File: src/rtl/mux_arb_reg.sv
// mux_arb_reg: n-channel registered mux with valid/ready handshakes, fixed-select or round-robin grant.
module mux_arb_reg #(
   parameter int wd = 4,
   parameter int n = 4,
   localparam int cw = $clog2(n)
) (
   input  logic            clk,
   input  logic            rst_n,
   input  logic [n*wd-1:0] in_data,
   input  logic [n-1:0]    in_valid,
   output logic [n-1:0]    in_ready,
   input  logic            mode,
   input  logic [cw-1:0]   sel,
   output logic [wd-1:0]   out_data,
   output logic            out_valid,
   input  logic            out_ready,
   output logic [cw-1:0]   out_ch
);
   logic          load;
   logic          xfer;
   logic          gnt_vld;
   logic [cw-1:0] gnt_idx;
   logic [cw:0]   scan;
   logic [cw-1:0] c;
   logic [wd-1:0] data_q, data_d;
   logic [cw-1:0] ch_q, ch_d;
   logic [cw-1:0] ptr_q, ptr_d;
   logic          valid_q, valid_d;

   assign load = !valid_q || out_ready;
   assign xfer = load && gnt_vld && rst_n;

   always_comb begin
      gnt_vld = 1'b0;
      gnt_idx = '0;
      scan = '0;
      c = '0;
      if (!mode) begin
         for (int i = 0; i < n; i++) begin
            if (sel == cw'(i) && in_valid[i]) begin
               gnt_vld = 1'b1;
               gnt_idx = cw'(i);
            end
         end
      end else begin
         // first valid channel at or after ptr, wrapping explicitly for non-power-of-two n
         for (int k = 0; k < n; k++) begin
            scan = {1'b0, ptr_q} + (cw+1)'(k);
            scan = (scan >= (cw+1)'(n)) ? scan - (cw+1)'(n) : scan;
            c = scan[cw-1:0];
            if (!gnt_vld && in_valid[c]) begin
               gnt_vld = 1'b1;
               gnt_idx = c;
            end
         end
      end
   end

   always_comb begin
      in_ready = '0;
      for (int i = 0; i < n; i++) in_ready[i] = xfer && gnt_idx == cw'(i);
   end

   always_comb begin
      valid_d = load ? gnt_vld : valid_q;
      data_d = xfer ? in_data[int'(gnt_idx)*wd +: wd] : data_q;
      ch_d = xfer ? gnt_idx : ch_q;
      ptr_d = (xfer && mode) ? ((int'(gnt_idx) == n-1) ? '0 : gnt_idx + 1'b1) : ptr_q;
   end

   always_ff @(posedge clk or negedge rst_n) begin
      if (!rst_n) begin
         valid_q <= 1'b0;
         data_q <= '0;
         ch_q <= '0;
         ptr_q <= '0;
      end else begin
         valid_q <= valid_d;
         data_q <= data_d;
         ch_q <= ch_d;
         ptr_q <= ptr_d;
      end
   end

   assign out_data = data_q;
   assign out_valid = valid_q;
   assign out_ch = ch_q;
endmodule

File: config.mk
export PLATFORM = asap7
export DESIGN_NAME = mux_arb_reg
export DESIGN_NICKNAME = d
export VERILOG_FILES = /design/src/rtl/mux_arb_reg.sv
export SDC_FILE = /design/constraint.sdc
export NUM_CORES = 1
export LEC_CHECK = 0
export ABC_CLOCK_PERIOD_IN_PS = 595
export BUFFER_PORTS_ARGS = -buffer_cell BUFx2_ASAP7_75t_R
export CORE_ASPECT_RATIO = 1.4
export CORE_MARGIN = 1
export CORE_UTILIZATION = 55
export CORNER = BC
export CTS_CLUSTER_SIZE = 24
export DETAILED_ROUTE_END_ITERATION = 8
export PLACE_DENSITY = 0.95
export SYNTH_ARGS = -nofsm -noshare
export SYNTH_HDL_FRONTEND = slang
export SYNTH_SLANG_ARGS = --single-unit
File: constraint.sdc
# times in ps, capacitances in fF
create_clock -name clk -period 595 [get_ports clk]
set_input_delay 59.5 -clock clk [delete_from_list [all_inputs] [get_ports clk]]
set_output_delay 59.5 -clock clk [all_outputs]
set_load 2 [all_outputs]
== Word-level counts from Yosys, hierarchy flattened ==
Cells that the tools add are included.

* Flip-flop bits (word level): 9
* Bits of input ports: 26
* Output and inout bits: 11

* Add/subtract/negate cells: 8
* $lt $le $gt $ge: 8
* Eq/ne operators: 7
* Shift-type cells: 1
* Multiplexer cells: 33
* Reduce and logical (&&, ||, !) cells: 21

{| class="wikitable"
|+ Operators by type and width
! operator !! number
|-
| $mux 2 || 12
|-
| $mux 1 || 17
|-
| $shiftx 16x5->4 || 1
|-
| $logic_and 1x1->1 || 14
|-
| $lt 2x3->1 const B || 4
|-
| $ge 3x3->1 const B || 3
|-
| $bmux 1 s2 || 4
|-
| $eq 2x2->1 const B || 4
|-
| $sub 2x1->2 const B || 4
|-
| $add 2x2->3 const B || 2
|-
| $eq 2x1->1 const B || 3
|-
| $logic_not 1->1 || 4
|-
| $logic_not 2->1 || 2
|-
| $add 2x1->3 const B || 1
|-
| $ge 2x3->1 const B || 1
|-
| $add 2x1->2 const B || 1
|-
| $logic_or 1x1->1 || 1
|}

== Longest topological paths before layout ==
Gate-level depths: netlist (run 1).

* Word-level depth: 21
* Mapped depth: 9
* Depth with buffers taken out: 6

== Least setup slack after synthesis (run 1) ==
OpenSTA, ideal clock, no wires.

* Path kind: input port to output port
* From: input mode
* To: output in_ready[0]
* Arrival time: 199.7 ps
* Data required time: 535.5 ps
* Path slack: 335.8 ps
* Cell stages on the path: 7
* Buffers on the path: 3
* Cell sequence: BUFx2 -> AND2x2 -> OA211x2 -> BUFx3 -> NOR3x1 -> BUFx3 -> AND3x1

* Cells in the longest elaborated chain, start to end: 4

{| class="wikitable"
|+ RTL lines
! item !! line !! text
|-
| from (decl) || 12 || <nowiki>input logic mode,</nowiki>
|-
| $mux 1 || 38 || <nowiki>if (!mode) begin</nowiki>
|-
| $logic_and 1x1->1 (2 in a row) || 31 || <nowiki>assign xfer = load && gnt_vld && rst_n;</nowiki>
|-
| $logic_and 1x1->1 (*) || 61 || <nowiki>for (int i = 0; i < n; i++) in_ready[i] = xfer && gnt_idx == cw'(i);</nowiki>
|-
| to (decl) || 11 || <nowiki>output logic [n-1:0] in_ready,</nowiki>
|}

Every way passes the cells marked *; elsewhere a longest branch is shown, timed or not.

== Final worst setup path (run 1) ==
* From: register ptr_q[0]
* To: output in_ready[0]

* Cells in the longest elaborated chain, start to end: 21

{| class="wikitable"
|+ RTL lines
! item !! line !! text
|-
| from (decl) || 27 || <nowiki>logic [cw-1:0] ptr_q, ptr_d;</nowiki>
|-
| from (signal assigned) || 81 || <nowiki>ptr_q <= ptr_d;</nowiki>
|-
| $ge 2x3->1 / $sub 2x1->2 (equally long branches) || 49 || <nowiki>scan = (scan >= (cw+1)'(n)) ? scan - (cw+1)'(n) : scan;</nowiki>
|-
| $mux 2 || 49 ||
|-
| $bmux 1 s2 || 51 || <nowiki>if (!gnt_vld && in_valid[c]) begin</nowiki>
|-
| $mux 1 (implied by the code) || 51 ||
|-
| $mux 1 || 51 ||
|-
| $mux 1 || 38 ||
|-
| $logic_not 1->1 || 51 ||
|-
| $logic_and 1x1->1 || 51 ||
|-
| (+4 left out) || - ||
|-
| $mux 1 || 51 ||
|-
| $mux 1 || 38 ||
|-
| $logic_not 1->1 || 51 ||
|-
| $logic_and 1x1->1 || 51 ||
|-
| $mux 1 || 51 ||
|-
| $mux 1 || 38 ||
|-
| $logic_and 1x1->1 (2 in a row) || 31 ||
|-
| $logic_and 1x1->1 (*) || 61 ||
|}

Every way passes the cells marked *; elsewhere a longest branch is shown, timed or not. The select of a mux whose other input is x is not followed.

==> summary.md, run 1 <==
| Metric | Value |
|---|---|
| Initial Utilization | `between 50% and 60%` |
| Global-route wire length before repair | `511 um` |
| Post-CTS Setup Repair Bufs | `0` |
| Die width | `around 6.2 um` |
| Worst r2r path cells | `6` |
| Clock latency on the worst-skew pair | `28 ps` |
| Reg2Reg Capture Point | `ptr_q[1]$_DFFE_PN0P_` |
| Synthesized flop and latch total | `9` |
| Placement Setup Slack | `298 ps` |
| Sum Neg Setup Slack | `0 ps` |
| CP arrival | `~260 ps` |
| Post-CTS resize count | `0` |
| Largest net degree at the start of global routing | `14` |
| Static leakage | `approximately 9.4 nW` |
| Non-Filler Cell Area, Final | `roughly 18 um^2` |
| Crit path largest cell delay | `~58 ps` |
| Clock Path Buffers | `2` |
| Slew Limit Fails | `0` |
| Total GRT Usage | `8.20%` |
| Gp weighted congestion | `0.521` |
| Die height | `roughly 8 um` |
| Final Hold Fails | `0` |
| Via count | `between 1k and 1.5k` |
| Worst Setup Slack, final | `around 280 ps` |
| Critical Path RT | `roughly 540 ps` |
| Count leader, synth | `INVx1` |
| Fin crit share | `between 50% and 60%` |
| CP Launch Type | `flop` |
| TritonRoute pass-1 iters | `2` |
| Drt wl/cell | `approximately 1.5 um` |
| Proportion of layout cells with a drive suffix above 1 | `41.6%` |
| Dpl cell area | `17.4 um^2` |
| Post-synth ARST share | `100%` |
| Synth area leader | `DFFASRHQNx1` |
| Antenna diodes | `0` |
| CTS tree | `done` |
| DRC | `0` |
| Post-DR vias/cell | `6.11` |
| Nets | `between 150 and 200` |
| Peak supply drop | `~0.0035 V` |
| CP Class | `reg -> out` |
| Worst Skew | `approximately 1.8 ps` |
| Starting DRT DRC Count | `35` |
| Final WL | `between 300 and 400 um` |
| H-Tree Depth | `1` |
| Post-Syn Area | `13.8 um^2` |
| Synth Instances | `125` |
| Worst hold path type | `in -> async` |
| Clock sinks | `9` |
| Mean Syn Cell Area | `0.110 um^2` |
| Max-Slew Margin vs Limit | `73.3%` |
| Post-synth top flop | `DFFASRHQNx1` |
| Clock Pin Slew Worst Setup and Hold Paths | `around 14 ps` |
| Post-route antenna net violation count | `0` |
| Critical-path cell list | `INVx1, AND2x2, OA211x2, NOR3x1, AND3x1, BUFx2` |
| Status | `complete, no violations` |
| Synth warn | `1` |
| Yosys cell types | `27` |
| CP max stage cell | `DFFASRHQNx1` |
| Core Area | `23.6 um^2` |
| Rows | `21` |
| Root Buffer | `BUFx2` |
| Crit-path max FO | `11` |
| Sequential cell area fraction in the yosys report | `24.7%` |
| Buffers on Ports | `36` |
| Endpoints failing setup | `0` |
| Die area | `49.4 um^2` |
| FF-to-FF setup slack | `352 ps` |
| Power per Cell Area | `7110 nW/um^2` |
| RSZ-0062 raised after global routing | `no` |
| Worst Tran Pin Value | `85.5 ps` |
| Cts hold-fix bufs | `0` |
| Vias in the first global route | `around 1.3k` |
| Fmax | `~3100 MHz` |
| Post-synth top cells | `28 x INVx1, 12 x OAI21x1, 12 x OR4x1` |
| I/O pins | `37` |
| Remaining global-route overflow | `0` |
| Reg-to-reg startpoint | `ptr_q[0]$_DFFE_PN0P_` |
| Max Cap Viol | `0` |
| HPWL Detailed | `between 200 and 300 um` |
| Crit. End Element | `output pin` |
| Area grow syn2layout | `27.9%` |
| Period minus WS final | `318 ps` |
| Share of the synthesized area in the top cell type | `24.7%` |
| Hold slack | `29.7 ps` |
| Synth area leaders | `DFFASRHQNx1 25%, OAI21x1 10%, INVx1 8.9%, OR4x1 8.9%, AO21x1 5.1%` |
| CTS Buf Count | `3` |
==> where the power goes <==
part | switching, mW | internal (mW) | leakage, nW
Clock | 0.00802 | 0.00889 | 0.174
Combinational | 0.0356 | 0.0346 | 8.12
Sequential | 0.00608 | 0.0322 | 1.07
Total | 0.0498 | 0.0757 | 9.37
==> through the flow <==
stage | power [mW] | instances | utilization, %
6_report | 0.125 | 208 | 74.8
5_1_grt | 0.130 | 208 | 74.8
4_1_cts | 0.125 | 208 | 74.8
3_5_place_dp | 0.109 | 204 | 73.6
3_3_place_gp | 0.108 | 204 | 73.6
2_1_floorplan | 0.0940 | 133 | -
==> worst max-delay path by stage <==
stage	start	cells past startpoint	endpoint
finish	ptr_q[0]$_DFFE_PN0P_	6	in_ready[0]
global route	ptr_q[0]$_DFFE_PN0P_	6	in_ready[0]
CTS	ptr_q[0]$_DFFE_PN0P_	6	in_ready[0]
detailed placement	in_valid[3]	7	in_ready[0]
global placement	in_valid[3]	7	in_ready[0]
floorplan	mode	7	in_ready[0]
==> cells by family after synthesis <==
kind of cell | share of synthesized area [%]
and+or+nand+nor | 27.5
buffers and inverters | 15.0
AOI/OAI and AO/OA | 31.3
DFF | 24.7
xor gates and xnor gates | 1.16
other | 0.317
==> area by class of cell <==
class / instances / area, um^2
Multi-Input combinational cell: 77 / 8.27
Fill cell: 145 / 5.93
Sequential cell: 9 / 3.41
Timing Repair Buffer: 36 / 2.62
Inverter: 31 / 1.43
Tap cell: 42 / 1.22
Tie cell: 9 / 0.394
Clock buffer: 4 / 0.292
==> critical path, delay by kind of cell, from the launching register on <==
| kind | cells | cell delay [ps] |
|---|---|---|
| buffers and inverters | 2 | 37 |
| flip-flops | 1 | 58 |
| AO/OA/AOI/OAI | 1 | 37 |
| AND/OR/NAND/NOR | 3 | 94 |
==> sequential cells by signal, summed over array words and instances (netlist names) <==
name / flops
out_ch: 2
ptr_q: 2
out_valid: 1
out_data: 4
==> metal layers <==
layer | global-route usage, % | wire, um
M4 | 1.74 | 29
M2 | 13.6 | 81
M6 | 0 | 0
M3 | 19.9 | 170
M5 | 3.84 | 22
M7 | 0 | 0
==> layout by cell type (no fill, tap or decap) <==
master,n
INVx4,1
AND3x1,6
OA31x2,1
OA21x2,4
OA222x2,4
INVx1,28
TIEHIx1,9
OAI21x1,12
NOR2x1,3
AOI211x1,1
OR2x4,1
OR3x1,5
NOR3x1,1
AO32x2,1
NAND2x1,3
AND2x2,7
DFFASRHQNx1,9
OR4x1,12
OR2x2,1
XNOR2x2,1
INVx2,2
OR3x2,1
OA211x2,5
BUFx2,40
AO21x1,8
No activity file was read; power rests on OpenSTA's default activity.
==> run 2: changes to the inputs <==
==> config.mk (replaced) <==
export PLATFORM = asap7
export DESIGN_NAME = mux_arb_reg
export DESIGN_NICKNAME = d
export VERILOG_FILES = /design/src/rtl/mux_arb_reg.sv
export SDC_FILE = /design/constraint.sdc
export NUM_CORES = 1
export LEC_CHECK = 0
export ABC_CLOCK_PERIOD_IN_PS = 305
export BUFFER_PORTS_ARGS = -buffer_cell BUFx2_ASAP7_75t_R
export CORE_ASPECT_RATIO = 1.4
export CORE_MARGIN = 1
export CORE_UTILIZATION = 51
export CORNER = BC
export CTS_CLUSTER_SIZE = 24
export DETAILED_ROUTE_END_ITERATION = 8
export PLACE_DENSITY = 0.9
export SYNTH_ARGS = -nofsm -noshare
export SYNTH_HDL_FRONTEND = slang
export SYNTH_SLANG_ARGS = --single-unit
==> constraint.sdc (replaced) <==
# times in ps, capacitances in fF
create_clock -name clk -period 305 [get_ports clk]
set_input_delay 30.5 -clock clk [delete_from_list [all_inputs] [get_ports clk]]
set_output_delay 30.5 -clock clk [all_outputs]
set_load 2 [all_outputs]
==> run 2 against run 1 <==
Against the previous run:
- cell area is 0.33% higher
- via count fell by 3.1%
- hold slack worse by 28 ps
- sequential cell count stayed put
- global-route usage fell by 0.90 points
- routed wire length decreased by 2.6%
- setup slack worse by 260 ps
- final cell count is 0.96% higher
- clock skew decreased by 0.083 ps
- first-iteration DRC count up 51%
- power is 94% higher
- largest power group unchanged
==> summary.md, run 2 (synthesis gave the netlist of run 1 again) <==
| Metric | Value |
|---|---|
| Status | `complete, no violations` |
| Starting DRT DRC Count | `53` |
| Endpoints failing setup | `0` |
| Most common cell after layout, fill and taps aside | `BUFx2` |
| Reg2Reg Capture Point | `ptr_q[1]$_DFFE_PN0P_` |
| Critical-path cell list | `INVx1, AND2x2, OA211x2, NOR3x1, AND3x1, BUFx2` |
| Post-DR vias/cell | `5.87` |
| Die height | `between 8 and 9 um` |
| CP arrival | `253 ps` |
| Max Cap Viol | `0` |
| Total GRT Usage | `7.30%` |
| Power per Cell Area | `13700 nW/um^2` |
| Gp weighted congestion | `0.477` |
| CTS Buf Count | `3` |
| Worst hold path type | `in -> async` |
| H-Tree Depth | `1` |
| Drt wl/cell | `1.40 um` |
| Worst Tran Pin Value | `84.1 ps` |
| Worst r2r path cells | `6` |
| RSZ-0062 raised after global routing | `no` |
| Commonest cells after routing, fill and taps aside | `40 x BUFx2, 28 x INVx1, 12 x OR4x1, 12 x OAI21x1` |
| Final Hold Fails | `0` |
| DRC | `0` |
| Crit. End Element | `output pin` |
| Final WL | `295 um` |
| Area grow syn2layout | `28.3%` |
| Critical Path RT | `around 270 ps` |
| FF-to-FF setup slack | `66 ps` |
| Worst Skew | `1.69 ps` |
| Clock Path Buffers | `2` |
| Post-CTS resize count | `0` |
| Cts hold-fix bufs | `0` |
| Period minus WS final | `284 ps` |
| Clock latency on the worst-skew pair | `28 ps` |
| Fin crit share | `between 90% and 100%` |
| Reg-to-reg startpoint | `ptr_q[0]$_DFFE_PN0P_` |
| Max-Slew Margin vs Limit | `around three quarters` |
| Non-Filler Cell Area, Final | `17.7 um^2` |
| TritonRoute pass-1 iters | `3` |
| Post-CTS Setup Repair Bufs | `0` |
| Nets | `~190` |
| Dpl cell area | `17.4 um^2` |
| Largest net degree at the start of global routing | `14` |
| Max FFs per register | `4` |
| Crit-path max FO | `11` |
| Post-route antenna net violation count | `0` |
| Rows | `22` |
| M3 wire length | `155 um` |
| M2 Routed Length | `85 um` |
| Peak supply drop | `0.00641 V` |
| Hold slack | `roughly 1.7 ps` |
| Die width | `6.40 um` |
| Antenna diodes | `0` |
| Sum Neg Setup Slack | `0 ps` |
| CP max stage cell | `DFFASRHQNx1` |
| HPWL Detailed | `248 um` |
| DR WL M4 | `30 um` |
| Clock Pin Slew Worst Setup and Hold Paths | `13 ps` |
| CP Class | `reg -> out` |
| Static leakage | `9.37 nW` |
| I/O pins | `37` |
| Core Area | `25.7 um^2` |
| CTS tree | `done` |
| CP Launch Type | `flop` |
| Clock sinks | `9` |
| Total Power | `about 0.24 mW` |
| Root Buffer | `BUFx2` |
| Proportion of layout cells with a drive suffix above 1 | `41.6%` |
| Crit path largest cell delay | `57 ps` |
| Die area | `about 52 um^2` |
| Fmax | `3520 MHz` |
| Global-route wire length before repair | `493 um` |
| Initial Utilization | `53.8%` |
| Remaining global-route overflow | `0` |
| Via count | `1232` |
| Slew Limit Fails | `0` |
| Post-layout util | `69.0%` |
| Buffers on Ports | `36` |
| Vias in the first global route | `~1.2k` |
==> run 2: cell counts in the layout (fill, tap and decap cells not counted) <==
No cell type changed its count.
==> run 2: worst max-delay path, delay by kind of cell, from the launching register on <==
family / cells / cell delay [ps]
and+or+nand+nor: 3 / 92
DFF: 1 / 57
AOI/OAI and AO/OA: 1 / 38
buffers and inverters: 2 / 37
==> run 2: per-layer routing <==
| layer | share of wire [%] | GRT usage, % | vias up |
|---|---|---|---|
| M1 | - | - | 502 |
| M2 | 29 | 13.3 | 614 |
| M3 | 53 | 15.7 | 93 |
| M4 | 10 | 2.15 | 23 |
| M5 | 7.8 | 4.19 | 0 |
| M6 | 0 | 0 | 0 |
| M7 | 0 | 0 | - |
==> run 2: cell type report <==
type / count / area, um^2
tap: 44 / 1.28
timing repair buffer: 36 / 2.62
fill: 152 / 7.96
inverter: 31 / 1.43
multi-input combinational: 77 / 8.27
tie: 9 / 0.394
clock buffer: 4 / 0.292
sequential: 9 / 3.41
==> run 2: report_power, final <==
group / internal [mW] / total, mW / switching, mW
combinational: 0.0675 / 0.137 / 0.0695
clock: 0.0173 / 0.0322 / 0.0149
sequential: 0.0629 / 0.0740 / 0.0111
==> run 2: worst max-delay path by stage <==
stage | from | end | cells after the start
floorplan | ptr_q[0]$_DFFE_PN0P_ | in_ready[0] | 7
global placement | ptr_q[0]$_DFFE_PN0P_ | in_ready[0] | 6
detailed placement | ptr_q[0]$_DFFE_PN0P_ | in_ready[0] | 6
CTS | ptr_q[0]$_DFFE_PN0P_ | in_ready[0] | 6
global route | ptr_q[0]$_DFFE_PN0P_ | in_ready[0] | 6
finish | ptr_q[0]$_DFFE_PN0P_ | in_ready[0] | 6
==> run 2: stage by stage <==
stage / std cells / worst slack, ps
6_report: 210 / 21.0
5_1_grt: 210 / 15.4
4_1_cts: 210 / 22.7
3_5_place_dp: 206 / 54.4
3_3_place_gp: 206 / 60.2
2_1_floorplan: 133 / 79.2
